**src/rtl/aes_word_packer.sv**
```systemverilog
`default_nettype none
// ============================================================================
// aes_word_packer : packs 32-bit words into 128-bit AES state blocks via FIFO
// Revision: 1.0
// ============================================================================

package aes_word_packer_pkg;
  typedef logic [31:0]  ulogic32;
  typedef logic [127:0] ulogic128;
endpackage

module aes_word_packer
  import aes_word_packer_pkg::*;
#(
  parameter int          FIFO_DEPTH = 2,
  parameter logic [7:0]  PAD_BYTE   = 8'h00
) (
  input  logic     clk,
  input  logic     reset,
  input  logic     in_valid,
  output logic     in_ready,
  input  ulogic32  in_data,
  input  logic     in_last,
  output logic     out_valid,
  input  logic     out_ready,
  output ulogic128 out_data,
  output logic     err_short
);

  localparam int AW = (FIFO_DEPTH > 1) ? $clog2(FIFO_DEPTH) : 1;
  localparam int CW = $clog2(FIFO_DEPTH) + 1;
  localparam logic [CW-1:0] C_FULL = CW'(FIFO_DEPTH);

  logic [1:0]    wcnt;
  ulogic32       acc [3];
  ulogic32       blk_word [4];
  ulogic128      new_block;
  ulogic128      mem [FIFO_DEPTH];
  logic [AW-1:0] wr_ptr, rd_ptr, rd_ptr_next;
  logic [CW-1:0] count, count_next, count_after_pop;
  ulogic128      out_reg;
  logic          err_reg;
  logic          full, closing, fire, push, pop;
  ulogic32       pad_word;

  assign pad_word = {4{PAD_BYTE}};
  assign full     = (count == C_FULL);
  assign closing  = (wcnt == 2'd3) || in_last;
  // Hold off only a word that would close a block while there is no slot for it.
  assign in_ready = !(full && closing);
  assign fire     = in_valid && in_ready;
  assign push     = fire && closing;
  assign pop      = out_valid && out_ready;

  for (genvar k = 0; k < 3; k++) begin : g_word
    assign blk_word[k] = (wcnt > 2'(k))  ? acc[k]  :
                         (wcnt == 2'(k)) ? in_data : pad_word;
  end
  assign blk_word[3] = (wcnt == 2'd3) ? in_data : pad_word;
  assign new_block   = {blk_word[0], blk_word[1], blk_word[2], blk_word[3]};

  assign count_after_pop = count - CW'(pop);
  assign count_next      = count_after_pop + CW'(push);
  assign rd_ptr_next     = !pop ? rd_ptr :
                           (rd_ptr == AW'(FIFO_DEPTH - 1)) ? '0 : rd_ptr + 1'b1;

  always_ff @(posedge clk or posedge reset) begin
    if (reset) begin
      wcnt    <= '0;
      acc[0]  <= '0;
      acc[1]  <= '0;
      acc[2]  <= '0;
      wr_ptr  <= '0;
      rd_ptr  <= '0;
      count   <= '0;
      out_reg <= '0;
      err_reg <= 1'b0;
    end else begin
      err_reg <= push && in_last && (wcnt != 2'd3);
      if (fire) begin
        if (closing) begin
          wcnt <= '0;
        end else begin
          acc[wcnt] <= in_data;
          wcnt      <= wcnt + 2'd1;
        end
      end
      if (push) begin
        wr_ptr <= (wr_ptr == AW'(FIFO_DEPTH - 1)) ? '0 : wr_ptr + 1'b1;
      end
      rd_ptr <= rd_ptr_next;
      count  <= count_next;
      // Registered head: the new block bypasses memory when it becomes head.
      if (count_next != '0) begin
        out_reg <= (count_after_pop == '0) ? new_block : mem[rd_ptr_next];
      end
    end
  end

  always_ff @(posedge clk) begin
    if (push) begin
      mem[wr_ptr] <= new_block;
    end
  end

  assign out_valid = (count != '0);
  assign out_data  = out_reg;
  assign err_short = err_reg;

  a_no_overflow: assert property (@(posedge clk) disable iff (reset) push |-> (!full || pop));

endmodule

`default_nettype wire

```
**config.mk**
```make
export PLATFORM = asap7
export DESIGN_NAME = aes_word_packer
export DESIGN_NICKNAME = d
export VERILOG_FILES = /design/src/rtl/aes_word_packer.sv
export SDC_FILE = /design/constraint.sdc
export NUM_CORES = 1
export LEC_CHECK = 0
export BUFFER_PORTS_ARGS = -buffer_cell BUFx2_ASAP7_75t_R
export CAP_MARGIN = 40
export CORE_MARGIN = 2
export CORE_UTILIZATION = 30
export CORNER = BC
export CTS_BUF_LIST = BUFx2_ASAP7_75t_R
export CTS_CLUSTER_SIZE = 24
export DETAILED_ROUTE_END_ITERATION = 12
export SLEW_MARGIN = 20
export SYNTH_ARGS = -nofsm -noshare
export SYNTH_HDL_FRONTEND = slang
export SYNTH_SLANG_ARGS = --single-unit
```
**constraint.sdc**
```tcl
# times in ps, capacitances in fF
create_clock -name clk -period 780 [get_ports clk]
set_input_delay 156 -clock clk [delete_from_list [all_inputs] [get_ports clk]]
set_output_delay 156 -clock clk [all_outputs]
set_load 1 [all_outputs]
```
**asap7_excerpts/config.mk**
```make
# Excerpt of asap7/config.mk
# A value set with ?= is a default, which the design's own settings replace.
export DONT_USE_CELLS          = *x1p*_ASAP7* *xp*_ASAP7*
export DONT_USE_CELLS          += SDF* ICG*
export PLACE_DENSITY ?= 0.60
export MIN_ROUTING_LAYER       ?= M2
export MIN_CLK_ROUTING_LAYER   ?= M4
export MAX_ROUTING_LAYER       ?= M7
```
**asap7_excerpts/tech.lef**
```lef
# Excerpt of asap7/lef/asap7_tech_1x_201209.lef
LAYER M2
  TYPE ROUTING ;
  DIRECTION HORIZONTAL ;
  WIDTH 0.018 ;
  PITCH 0.045 0.036 ;
END M2
LAYER M3
  TYPE ROUTING ;
  DIRECTION VERTICAL ;
  PITCH 0.036 ;
  WIDTH 0.018 ;
END M3
LAYER M4
  TYPE ROUTING ;
  DIRECTION HORIZONTAL ;
  PITCH 0.048 ;
  WIDTH 0.024 ;
END M4
LAYER M5
  TYPE ROUTING ;
  DIRECTION VERTICAL ;
  PITCH 0.048 ;
  WIDTH 0.024 ;
END M5
LAYER M6
  TYPE ROUTING ;
  DIRECTION HORIZONTAL ;
  PITCH 0.064 ;
  WIDTH 0.032 ;
END M6
LAYER M7
  TYPE ROUTING ;
  DIRECTION VERTICAL ;
  PITCH 0.064 ;
  WIDTH 0.032 ;
  TYPE ROUTING ;
  DIRECTION VERTICAL ;
END M7
# Excerpt of asap7/lef/asap7sc7p5t_28_R_1x_220121a.lef
SITE asap7sc7p5t
  CLASS CORE ;
  SIZE 0.054 BY 0.270 ;
END asap7sc7p5t
```
**asap7_excerpts/setRC.tcl**
```tcl
# Excerpt of asap7/setRC.tcl
# Resistance in kohm and capacitance in fF, per um of wire. Final timing uses extracted values instead.
set_layer_rc -layer M2 -resistance 4.62311E-02 -capacitance 1.84542E-01
set_layer_rc -layer M3 -resistance 3.63251E-02 -capacitance 1.53955E-01
set_layer_rc -layer M4 -resistance 2.03083E-02 -capacitance 1.89434E-01
set_layer_rc -layer M5 -resistance 1.93005E-02 -capacitance 1.71593E-01
set_layer_rc -layer M6 -resistance 1.18619E-02 -capacitance 1.76146E-01
set_layer_rc -layer M7 -resistance 1.25311E-02 -capacitance 1.47030E-01
set_wire_rc -signal -resistance 3.23151E-02 -capacitance 1.73323E-01
set_wire_rc -clock -resistance 5.13971E-02 -capacitance 1.44549E-01
```
**asap7_excerpts/cells.lib**
```liberty
/* An excerpt, not the whole library; the values are those that the flow read. It holds, for a
   selection of cell families, the type with the most instances after synthesis (run 1). It also
   covers part of the worst setup path after synthesis (run 1). Delay tables are given for some arcs
   of that path, cut to the rows and columns near its slews and loads. All files have the units and
   conditions of the first. Everything else is left out. */
/* asap7/lib/NLDM/asap7sc7p5t_AO_RVT_FF_nldm_211120.lib.gz */
library (asap7sc7p5t_AO_RVT_FF_nldm_211120) {
  delay_model : table_lookup;
  capacitive_load_unit (1,ff);
  leakage_power_unit : "1pW";
  time_unit : "1ps";
  voltage_unit : "1V";
  input_threshold_pct_fall : 50;
  input_threshold_pct_rise : 50;
  nom_temperature : 0;
  nom_voltage : 0.77;
  output_threshold_pct_fall : 50;
  output_threshold_pct_rise : 50;
  slew_lower_threshold_pct_fall : 10;
  slew_lower_threshold_pct_rise : 10;
  slew_upper_threshold_pct_fall : 90;
  slew_upper_threshold_pct_rise : 90;
  operating_conditions (PVT_0P77V_0C) {
    process : 1;
    temperature : 0;
    voltage : 0.77;
  }
  cell (AO21x1_ASAP7_75t_R) {
    area : 0.08748;
    leakage_power () {
      value : 82.0151;
    }
    pin (Y) {
      direction : output;
      function : "(A1 * A2) + (B)";
    }
    pin (A1) {
      direction : input;
      capacitance : 0.620008;
      rise_capacitance : 0.620008;
      fall_capacitance : 0.611597;
    }
    pin (A2) {
      direction : input;
      capacitance : 0.634173;
      rise_capacitance : 0.634173;
      fall_capacitance : 0.634001;
    }
    pin (B) {
      direction : input;
      capacitance : 0.634463;
      rise_capacitance : 0.626818;
      fall_capacitance : 0.634463;
    }
  }
}
/* asap7/lib/NLDM/asap7sc7p5t_INVBUF_RVT_FF_nldm_220122.lib.gz */
library (asap7sc7p5t_INVBUF_RVT_FF_nldm_211120) {
  lu_table_template (delay_template_7x7_x1) {
    variable_1 : input_net_transition;
    variable_2 : total_output_net_capacitance;
  }
  cell (BUFx2_ASAP7_75t_R) {
    area : 0.0729;
    leakage_power () {
      value : 86.9786;
    }
    pin (Y) {
      direction : output;
      function : "A";
    }
    pin (A) {
      direction : input;
      capacitance : 0.577042;
      rise_capacitance : 0.577042;
      fall_capacitance : 0.576706;
    }
  }
  cell (INVx1_ASAP7_75t_R) {
    area : 0.04374;
    pin (Y) {
      direction : output;
      function : "!A";
      timing () {
        related_pin : "A";
        timing_sense : negative_unate;
        timing_type : combinational;
        cell_fall (delay_template_7x7_x1) {
          index_1 ("5, 10");
          index_2 ("2.88, 5.76, 11.52");
          values ( \
            "9.72935, 16.3992, 29.7051", \
            "11.3697, 17.9746, 31.2557" \
          );
        }
      }
    }
    pin (A) {
      direction : input;
      capacitance : 0.683716;
      rise_capacitance : 0.683678;
      fall_capacitance : 0.683716;
    }
  }
}
/* asap7/lib/NLDM/asap7sc7p5t_OA_RVT_FF_nldm_211120.lib.gz */
library (asap7sc7p5t_OA_RVT_FF_nldm_211120) {
  cell (OA21x2_ASAP7_75t_R) {
    area : 0.10206;
    leakage_power () {
      value : 118.393;
    }
    pin (Y) {
      direction : output;
      function : "(A1 * B) + (A2 * B)";
    }
    pin (A1) {
      direction : input;
      capacitance : 0.618357;
      rise_capacitance : 0.61012;
      fall_capacitance : 0.618357;
    }
    pin (A2) {
      direction : input;
      capacitance : 0.64849;
      rise_capacitance : 0.64849;
      fall_capacitance : 0.648421;
    }
    pin (B) {
      direction : input;
      capacitance : 0.636321;
      rise_capacitance : 0.636321;
      fall_capacitance : 0.629252;
    }
  }
}
/* asap7/lib/NLDM/asap7sc7p5t_SIMPLE_RVT_FF_nldm_211120.lib.gz */
library (asap7sc7p5t_SIMPLE_RVT_FF_nldm_250407) {
  lu_table_template (delay_template_7x7) {
    variable_1 : input_net_transition;
    variable_2 : total_output_net_capacitance;
  }
  cell (NAND2x1_ASAP7_75t_R) {
    area : 0.08748;
    cell_leakage_power : 73.0228;
    leakage_power () {
      value : 73.0228;
    }
    pin (Y) {
      direction : output;
      function : "(!A) + (!B)";
      timing () {
        related_pin : "A";
        timing_sense : negative_unate;
        timing_type : combinational;
        cell_rise (delay_template_7x7) {
          index_1 ("20, 40");
          index_2 ("0.72, 1.44, 2.88, 5.76");
          values ( \
            "12.2943, 14.6909, 18.764, 26.4519", \
            "16.4925, 19.5726, 24.8797, 33.49" \
          );
        }
        cell_fall (delay_template_7x7) {
          index_1 ("5, 10, 20");
          index_2 ("0.72, 1.44");
          values ( \
            "5.66927, 7.16922", \
            "6.52672, 8.19198", \
            "7.63134, 9.55224" \
          );
        }
      }
    }
    pin (A) {
      direction : input;
      capacitance : 1.07898;
      rise_capacitance : 1.07898;
      fall_capacitance : 1.04531;
    }
    pin (B) {
      direction : input;
      capacitance : 1.08055;
      rise_capacitance : 1.07894;
      fall_capacitance : 1.08055;
    }
  }
}
/* asap7/lib/NLDM/asap7sc7p5t_SEQ_RVT_FF_nldm_220123.lib */
library (asap7sc7p5t_SEQ_RVT_FF_nldm_220123) {
  cell (DFFHQNx1_ASAP7_75t_R) {
    area : 0.2916;
    leakage_power () {
      value : 150.698;
    }
    pin (QN) {
      direction : output;
      function : "IQN";
    }
    pin (CLK) {
      direction : input;
      capacitance : 0.52201;
      rise_capacitance : 0.517449;
      fall_capacitance : 0.52201;
    }
    pin (D) {
      direction : input;
      capacitance : 0.62135;
      rise_capacitance : 0.62135;
      fall_capacitance : 0.619256;
    }
    ff (IQN,IQNN) {
      clocked_on : "CLK";
      next_state : "!D";
    }
  }
}
```
## Use of the excerpt's cells after synthesis (run 1)

Cells by type:

| library cell | count | total area (µm²) |
|---|---|---|
| NAND2x1 | 358 | 31.318 |
| OA21x2 | 354 | 36.129 |
| BUFx2 | 265 | 19.318 |
| DFFHQNx1 | 256 | 74.650 |
| AO21x1 | 231 | 20.208 |
| INVx1 | 204 | 8.923 |
| other types (27) | 1146 | 189.511 |
| all cells | 2814 | 380.057 |

## Slew, load and delay along the worst setup path after synthesis (run 1)

Ideal clock, no wire load.

| start of the path | value |
|---|---|
| kind | input-to-output |
| arrival at the input port | 156.0 ps |

Arc by arc:

| library cell | arc | transitions | input transition (ps) | fanout | load capacitance (fF) | arc delay (ps) |
|---|---|---|---|---|---|---|
| INVx1 | A to Y | rise to fall | 0.0 | 6 | 4.90 | 12.8 |
| NAND2x1 | A to Y | fall to rise | 24.9 | 2 | 1.55 | 16.2 |
| NAND2x1 | A to Y | rise to fall | 18.2 | 1 | 1.00 | 8.2 |

| at the end point | value |
|---|---|
| arrival | 193.2 ps |
| data required time | 624.0 ps |
| slack | 430.8 ps |

==> impl_metrics.toml, run 1 <==
[synth]
synth_area_um2 = 380.1
synth-seq-cells = 487
synth_area_leaders = "DFFASRHQNx1 (23%), DFFHQNx1 (20%), OA21x2 (9.5%)"
async_reset_ff_share_pct = 47.43
ys_types = 33
synth_top_area_cell = "DFFASRHQNx1"
seq_area_frac_synth_pct = 42.68
synthCells = 2814
synth-main-ff-cell = "DFFHQNx1"
synth_top_area_share_pct = 23.04
synthTopCellsByCount = "NAND2x1 (358), OA21x2 (354), BUFx2 (265)"
synth_most_common_cell = "NAND2x1"
syn_area_per_cell_um2 = 0.1351
yosysWarnings = 1

[drt]
dr.pass1.iters = 4
vias_per_cell = 8.048
dr_wl_m3_mm = 4.776
ant_nets = 0
m2_length_mm = 4.179
vias = 27930
route.m4.wl_mm = 1.188
drc = 0
routed_wl_mm = 10.50
drtIter0Drc = 558
wl_per_cell_um = 3.025

[clocking]
cts.sinks = 487
tritoncts = "done"
htree_num_levels = 3
clk_pin_slew_ps = 19
cts-buffers-inserted = 86
cts_setup_buffers = 0
cts_root_buf = "BUFx2"
insertion_delay_ps = 89
cts_hold_buf = 0
clockBufferDepth = 3
ctsResizeCount = 0

[setup_path]
critPathSlowestCell = "DFFASRHQNx1"
ff2ff_setup_slack_ps = 287
timing.critical_path.mode_cell = "BUFx3"
crit-reg2reg-launch = "count[1]$_DFF_PP0_"
critPathLaunchType = "flip-flop"
startpoint = "count[1]$_DFF_PP0_"
cp_max_fo = 39
required_ps = 624
cpPeakStageDelay_ps = 41
path_class = "flip-flop to primary output"
worstPathArrival_ps = 345
path_cells = "BUFx3 -> BUFx16f -> INVx1 -> BUFx3 -> AND2x2 -> NAND2x1 -> BUFx2"
end_kind = "primary output"

[floorplan]
rows = 131
dieArea_mm2 = 0.001568
io_pins = 168
fp.dieH_um = 39.59
die_w_um = 39.59
initial_utilization_pct = 30.24
fp.coreArea_mm2 = 0.001257

[cells_and_area]
diodes = 0
nNetsFinal = 3109
fin_cells = 3471
area_delta_synth_final_pct = 8.797
fin_area_um2 = 413.5
drive_above_1_share_pct = 34.49

[sta]
hold_viol_final = 0
tightest_slew_ps = 203.6
maxSlewHeadroom_pct = 36.39
whs_ps = 36.23
finalMaxSlewViolations = 0
finalCritPeriodShare_pct = 64.20
rsz0062_at_grt = "no"
finClkSkew_ps = 9.185
fmax_ghz = 1.997
fin_setup_tns_ps = 0
setup_violations = 0
min_period_ps = 500.8

[job]
maxCapViolations = 0

[outcome]
status = "completed"

[power]
vdd_drop_max_mv = 3.396
p_leak_nw = 229.6
p_per_area_mw_per_mm2 = 13170
finalPower_w = 0.005444

[placement]
io_buffers = 167
dpl.hpwl_mm = 6.638
place_congestion = 0.5445
dpl_cell_area_um2 = 401.6
place_inst = 3310

[min_path]
hold_start = "mem[1][65]$_DFFE_PP_"
hold_path_class = "flip-flop to flip-flop"

[grt]
gr-usage-all-layers_pct = 7.768
grt_pass1_vias = 23710
grt_pass1_wl_mm = 15.05
gr-total-overflow = 0
grt_max_degree = 100
-- stage by stage --
stage	worst slack, ps	utilization (%)
finish	279.3	32.90
global route	266.0	32.90
CTS	277.5	32.86
detailed placement	334.4	31.95
global placement	242.3	31.32
floorplan	185.4	-
-- area by class of cell --
type | count | area [µm²]
clock inverters | 15 | 0.8748
clock buffers | 144 | 10.50
well taps | 328 | 9.564
flip-flops and latches | 487 | 162.2
inverters | 204 | 8.981
repair buffers | 229 | 24.54
multi-input cells | 1833 | 186.7
tie cells | 231 | 10.10
fillers | 5947 | 843.3
-- critical path, delay by kind of cell, from the launching register on --
family | cells | cell delay, ps
buffers and inverters | 5 | 125
flip-flops | 1 | 41
AND/OR/NAND/NOR | 2 | 54
-- logic make-up (layout without fill, tap and decap cells) --
group | Yosys count | after routing | share of synthesized area [%]
simple gates | 796 | 796 | 18.57
compound gates | 1033 | 1033 | 30.30
other cells | 1 | 231 | 0.01151
flops | 487 | 487 | 42.68
xor+xnor | 4 | 4 | 0.1688
buf+inv | 493 | 592 | 8.267
-- routing by layer --
metal | global-route usage [%] | part of all wire (%) | vias to the layer above
M1 | - | - | 9960
M2 | 19.10 | 40 | 16030
M3 | 14.58 | 45 | 1725
M4 | 2.563 | 11 | 214
M5 | 1.802 | 3.4 | 0
M6 | 0 | 0 | 0
M7 | 0 | 0 | -
-- flip-flops by register name, summed over array words and instances, names as in the netlist --
register / flops
out_data: 128
count: 2
mem: 256
err_short: 1
acc: 96
wr_ptr: 1
rd_ptr: 1
wcnt: 2
-- placed cells by master, fill, tap and decap left out, drive strengths merged --
cell type / synthesis / routed
AOI21: 160 / 160
NAND3: 1 / 1
OR3: 4 / 4
OR4: 2 / 2
AOI211: 32 / 32
AND3: 162 / 162
OA211: 95 / 95
XNOR2: 3 / 3
XOR2: 1 / 1
OA21: 354 / 354
NOR3: 1 / 1
AO21: 231 / 231
AND4: 34 / 34
OA22: 31 / 31
OR2: 67 / 67
AND2: 131 / 131
TIEHI: 1 / 231
AO221: 95 / 95
NAND2: 359 / 359
DFFHQN: 256 / 256
AOI22: 32 / 32
AOI221: 1 / 1
DFFASRHQN: 231 / 231
NOR2: 35 / 35
INV: 204 / 219
AO32: 2 / 2
BUF: 289 / 373
-- power breakdown --
group	switching (W)	total [W]	internal, W
logic	0.00140	0.00281	0.00141
clock network	0.000366	0.000609	0.000244
registers	0.000337	0.00203	0.00169
-- final timing paths --
path | to | depth (start not counted)
setup / recovery | in_ready | 7
hold / removal | mem[1][65]$_DFFE_PP_ | 1
setup reg to reg | mem[1][60]$_DFFE_PP_ | 10
hold reg to reg | mem[1][65]$_DFFE_PP_ | 1
max in group asynchronous | out_data[84]$_DFFE_PP0P_ | 4
min in group asynchronous | acc[77]$_DFFE_PP0P_ | 2
Note: power is estimated with default switching activity, not from simulation.
==> run 2, diff against run 1 <==
Clock period 780 ps to 490 ps, I/O delays scaled along.
==> impl_metrics.toml, run 2 (synthesis results as in run 1) <==
[placement]
place_congestion = 0.5507
place_inst = 3306
dpl.hpwl_mm = 6.459
io_buffers = 167
dpl_worst_slack_ps = 130.5

[sta]
hold_viol_final = 0
tightest_slew_ps = 290.0
rsz0062_at_grt = "no"
setup_violations = 0
min_period_ps = 376.3
finalCritPeriodShare_pct = 76.79
worst_slack_ps = 113.7
finalMaxSlewViolations = 0
fmax_ghz = 2.658
maxSlewHeadroom_pct = 9.368
fin_setup_tns_ps = 0
finClkSkew_ps = 8.661

[clocking]
clockBufferDepth = 3
tritoncts = "done"
htree_num_levels = 3
cts_setup_buffers = 0
cts_root_buf = "BUFx2"
insertion_delay_ps = 86
clk_pin_slew_ps = 20
cts.sinks = 487
cts-buffers-inserted = 85
cts_hold_buf = 0
ctsResizeCount = 0

[grt]
grt_pass1_vias = 23650
gr-usage-all-layers_pct = 7.735
gr-total-overflow = 0
grt_max_degree = 100
grt_pass1_wl_mm = 15.01

[power]
p_per_area_mw_per_mm2 = 20960
p_leak_nw = 224.2
vdd_drop_max_mv = 10.10

[setup_path]
endpoint = "out_data[90]$_DFFE_PP0P_"
path_buf_inv = 3
critPathLaunchType = "flip-flop"
startpoint = "count[1]$_DFF_PP0_"
crit-reg2reg-launch = "count[1]$_DFF_PP0_"
worst-path-stages = 6
timing.critical_path.mode_cell = "AO221x1"
critPathSlowestCell = "AO221x1"
r2r_end = "out_data[90]$_DFFE_PP0P_"
ff2ff_setup_slack_ps = 114
cp_max_fo = 86
path_cells = "INVx1 -> BUFx3 -> AO221x1 -> AO32x2 -> BUFx6f -> AO221x1"
cpPeakStageDelay_ps = 64
end_kind = "flip-flop"
worstPathArrival_ps = 444
critical_path.top_delay_family = "compound AO/OA/AOI/OAI gates"
reg2reg_depth = 6
path_class = "flip-flop to flip-flop"
required_ps = 557

[floorplan]
die_w_um = 39.59
initial_utilization_pct = 30.24
fp.dieH_um = 39.59
dieArea_mm2 = 0.001568
io_pins = 168
rows = 131
fp.coreArea_mm2 = 0.001257

[drt]
wl_per_cell_um = 3.025
drc = 0
dr.pass1.iters = 4
drtIter0Drc = 668
routed_wl_mm = 10.47
vias_per_cell = 8.093
vias = 28030
ant_nets = 0

[cells_and_area]
fill_cells = 5865
finish.utilization_pct = 32.57
diodes = 0
final_common_cell = "NAND2x1"
drive_above_1_share_pct = 34.26
largest-register = "mem"
largest_reg_flops = 256
fin_cells = 3463
area_delta_synth_final_pct = 7.695
nNetsFinal = 3104
final_cell_mix = "NAND2x1 (356), OA21x2 (354), BUFx2 (310)"

[min_path]
hold_path_class = "input port to asynchronous set/reset pin"

[job]
maxCapViolations = 0

[outcome]
status = "completed"
==> run 2: per-layer routing <==
metal / global-route usage (%) / vias to the layer above / wire length [µm]
M1: - / 9947 / -
M6: 0 / 0 / 0
M4: 3.000 / 215 / 1276
M7: 0 / - / 0
M3: 14.65 / 1794 / 4802
M5: 1.500 / 0 / 267
M2: 18.70 / 16070 / 4128
==> run 2: area by class of cell <==
| type | count | area (µm²) | area share, % |
|---|---|---|---|
| clock inverters | 12 | 0.6998 | 0.1710 |
| tie cells | 231 | 10.10 | 2.469 |
| clock buffers | 143 | 10.42 | 2.547 |
| inverters | 204 | 9.010 | 2.201 |
| repair buffers | 225 | 20.57 | 5.026 |
| well taps | 328 | 9.564 | 2.337 |
| flip-flops and latches | 487 | 162.2 | 39.63 |
| multi-input cells | 1833 | 186.7 | 45.62 |
==> run 2: where the power goes <==
part | internal [W] | switching (W)
Clock | 0.000384 | 0.000573
Sequential | 0.00269 | 0.000539
Combinational | 0.00218 | 0.00222
==> run 2: stage by stage <==
stage | power [W] | hold WS, ps | area (µm²)
global route | 0.008903 | 13.01 | 409.3
finish | 0.008578 | 25.07 | 409.3
floorplan | 0.007012 | 35.11 | 390.1
CTS | 0.008590 | 14.71 | 408.7
detailed placement | 0.007667 | 36.59 | 397.5
global placement | 0.007616 | 36.24 | 395.6
==> run 2: how the worst min path moves through the flow <==
stage / end / depth (start not counted) / startpoint
final: acc[10]$_DFFE_PP0P_ / 2 / reset
after floorplan: mem[1][65]$_DFFE_PP_ / 1 / mem[1][65]$_DFFE_PP_
after global routing: acc[10]$_DFFE_PP0P_ / 2 / reset
after detailed placement: mem[1][65]$_DFFE_PP_ / 1 / mem[1][65]$_DFFE_PP_
after global placement: mem[1][65]$_DFFE_PP_ / 1 / mem[1][65]$_DFFE_PP_
after CTS: acc[7]$_DFFE_PP0P_ / 2 / reset
==> run 3, diff against run 2 <==
Clock period 490 ps to 380 ps, I/O delays scaled along.
==> impl_metrics.toml, run 3 (synthesis results as in run 1) <==
[outcome]
status = "completed"

[cells_and_area]
fin_cells = 3481
nNetsFinal = 3122
fill_cells = 5933
final_common_cell = "NAND2x1"
largest-register = "mem"
drive_above_1_share_pct = 34.67
area_delta_synth_final_pct = 7.926
final_cell_mix = "NAND2x1 (356), OA21x2 (354), BUFx2 (317)"
diodes = 0
finish.utilization_pct = 32.64
largest_reg_flops = 256

[min_path]
hold_path_class = "input port to asynchronous set/reset pin"

[sta]
maxSlewHeadroom_pct = 32.61
finalMaxSlewViolations = 0
finalCritPeriodShare_pct = 83.01
worst_slack_ps = 64.55
tightest_slew_ps = 215.6
hold_viol_final = 0
min_period_ps = 315.5
setup_violations = 0
fmax_ghz = 3.170
rsz0062_at_grt = "no"
finClkSkew_ps = 9.215
fin_setup_tns_ps = 0

[clocking]
cts-buffers-inserted = 85
cts.sinks = 487
htree_num_levels = 3
ctsResizeCount = 0
cts_hold_buf = 3
clockBufferDepth = 3
cts_root_buf = "BUFx2"
clk_pin_slew_ps = 20
insertion_delay_ps = 86
cts_setup_buffers = 0
tritoncts = "done"

[grt]
grt_max_degree = 101
grt_pass1_wl_mm = 15.20
gr-total-overflow = 0
gr-usage-all-layers_pct = 7.823
grt_pass1_vias = 23880

[setup_path]
critPathLaunchType = "flip-flop"
ff2ff_setup_slack_ps = 91
worstPathArrival_ps = 239
required_ps = 304
cp_max_fo = 15
end_kind = "primary output"
path_class = "flip-flop to primary output"

[floorplan]
initial_utilization_pct = 30.24
fp.coreArea_mm2 = 0.001257
die_w_um = 39.59
io_pins = 168
rows = 131
dieArea_mm2 = 0.001568
fp.dieH_um = 39.59

[power]
combPwrFrac_pct = 51.3
netSwitchingPower_w = 0.004299
p_int_w = 0.006760
power.share.switching_pct = 38.87
vdd_drop_max_mv = 7.797
p_leak_nw = 224.7
p_per_area_mw_per_mm2 = 26960
pwr-share-clk_pct = 11.2
p_seq_share_pct = 37.5

[job]
maxCapViolations = 0

[placement]
place_congestion = 0.5617
place_inst = 3322
dpl.hpwl_mm = 6.539
dpl_worst_slack_ps = 70.67
io_buffers = 167

[drt]
drtIter0Drc = 712
routed_wl_mm = 10.56
dr.pass1.iters = 5
drc = 0
vias = 27960
ant_nets = 0
vias_per_cell = 8.032
wl_per_cell_um = 3.035
[run 3: per-layer routing]
layer  vias up  wire length (µm)  global-route usage [%]
M1        9983                 -                       -
M2       15900              4144                   19.14
M3        1845              4862                   14.94
M4         224              1251                   2.485
M5           2               303                   1.652
M6           0                 1                       0
M7           -                 0                       0
[run 3: power groups by stage]
stage               Clock (W)  Combinational [W]  Sequential [W]
floorplan                   0            0.00489         0.00415
global placement            0            0.00564         0.00421
detailed placement          0            0.00567         0.00421
CTS                   0.00125            0.00569         0.00414
global route          0.00133            0.00596         0.00420
finish                0.00124            0.00568         0.00414
[run 3: layout make-up]
| cell class | instances | area (µm²) | share of cell area (%) |
|---|---|---|---|
| multi-input combinational | 1833 | 186.7 | 45.52 |
| sequential | 487 | 162.2 | 39.55 |
| timing repair buffer | 243 | 21.39 | 5.215 |
| clock buffer | 146 | 10.64 | 2.595 |
| tie | 231 | 10.10 | 2.463 |
| tap | 328 | 9.564 | 2.332 |
| inverter | 204 | 9.010 | 2.197 |
| clock inverter | 9 | 0.5395 | 0.1315 |
[run 3: final timing paths]
kind | start | to | cells after the start
min reg2reg | mem[1][89]$_DFFE_PP_ | mem[1][89]$_DFFE_PP_ | 1
max reg2reg | rd_ptr$_DFF_PP0_ | out_data[19]$_DFFE_PP0P_ | 6
max in group asynchronous | reset | out_data[84]$_DFFE_PP0P_ | 5
min in group clk | in_data[2] | acc[34]$_DFFE_PP0P_ | 2
max | count[1]$_DFF_PP0_ | in_ready | 5
min | reset | out_data[45]$_DFFE_PP0P_ | 4
[run 3: per-stage QoR]
| stage | hold WS, ps | power [W] | instance area, µm² |
|---|---|---|---|
| after floorplan | 35.11 | 0.009041 | 390.1 |
| after global placement | 36.06 | 0.009852 | 398.4 |
| after detailed placement | 36.98 | 0.009883 | 398.7 |
| after CTS | 2.123 | 0.01108 | 410.1 |
| after global routing | 5.645 | 0.01149 | 410.2 |
| final | 19.04 | 0.01106 | 410.2 |
[run 3: worst max-delay path: stages, from the launching register on]
cell	delay, ps
DFFASRHQNx1	49
INVx1	17
BUFx3	27
AND2x2	28
NAND2x1	14
BUFx2	17
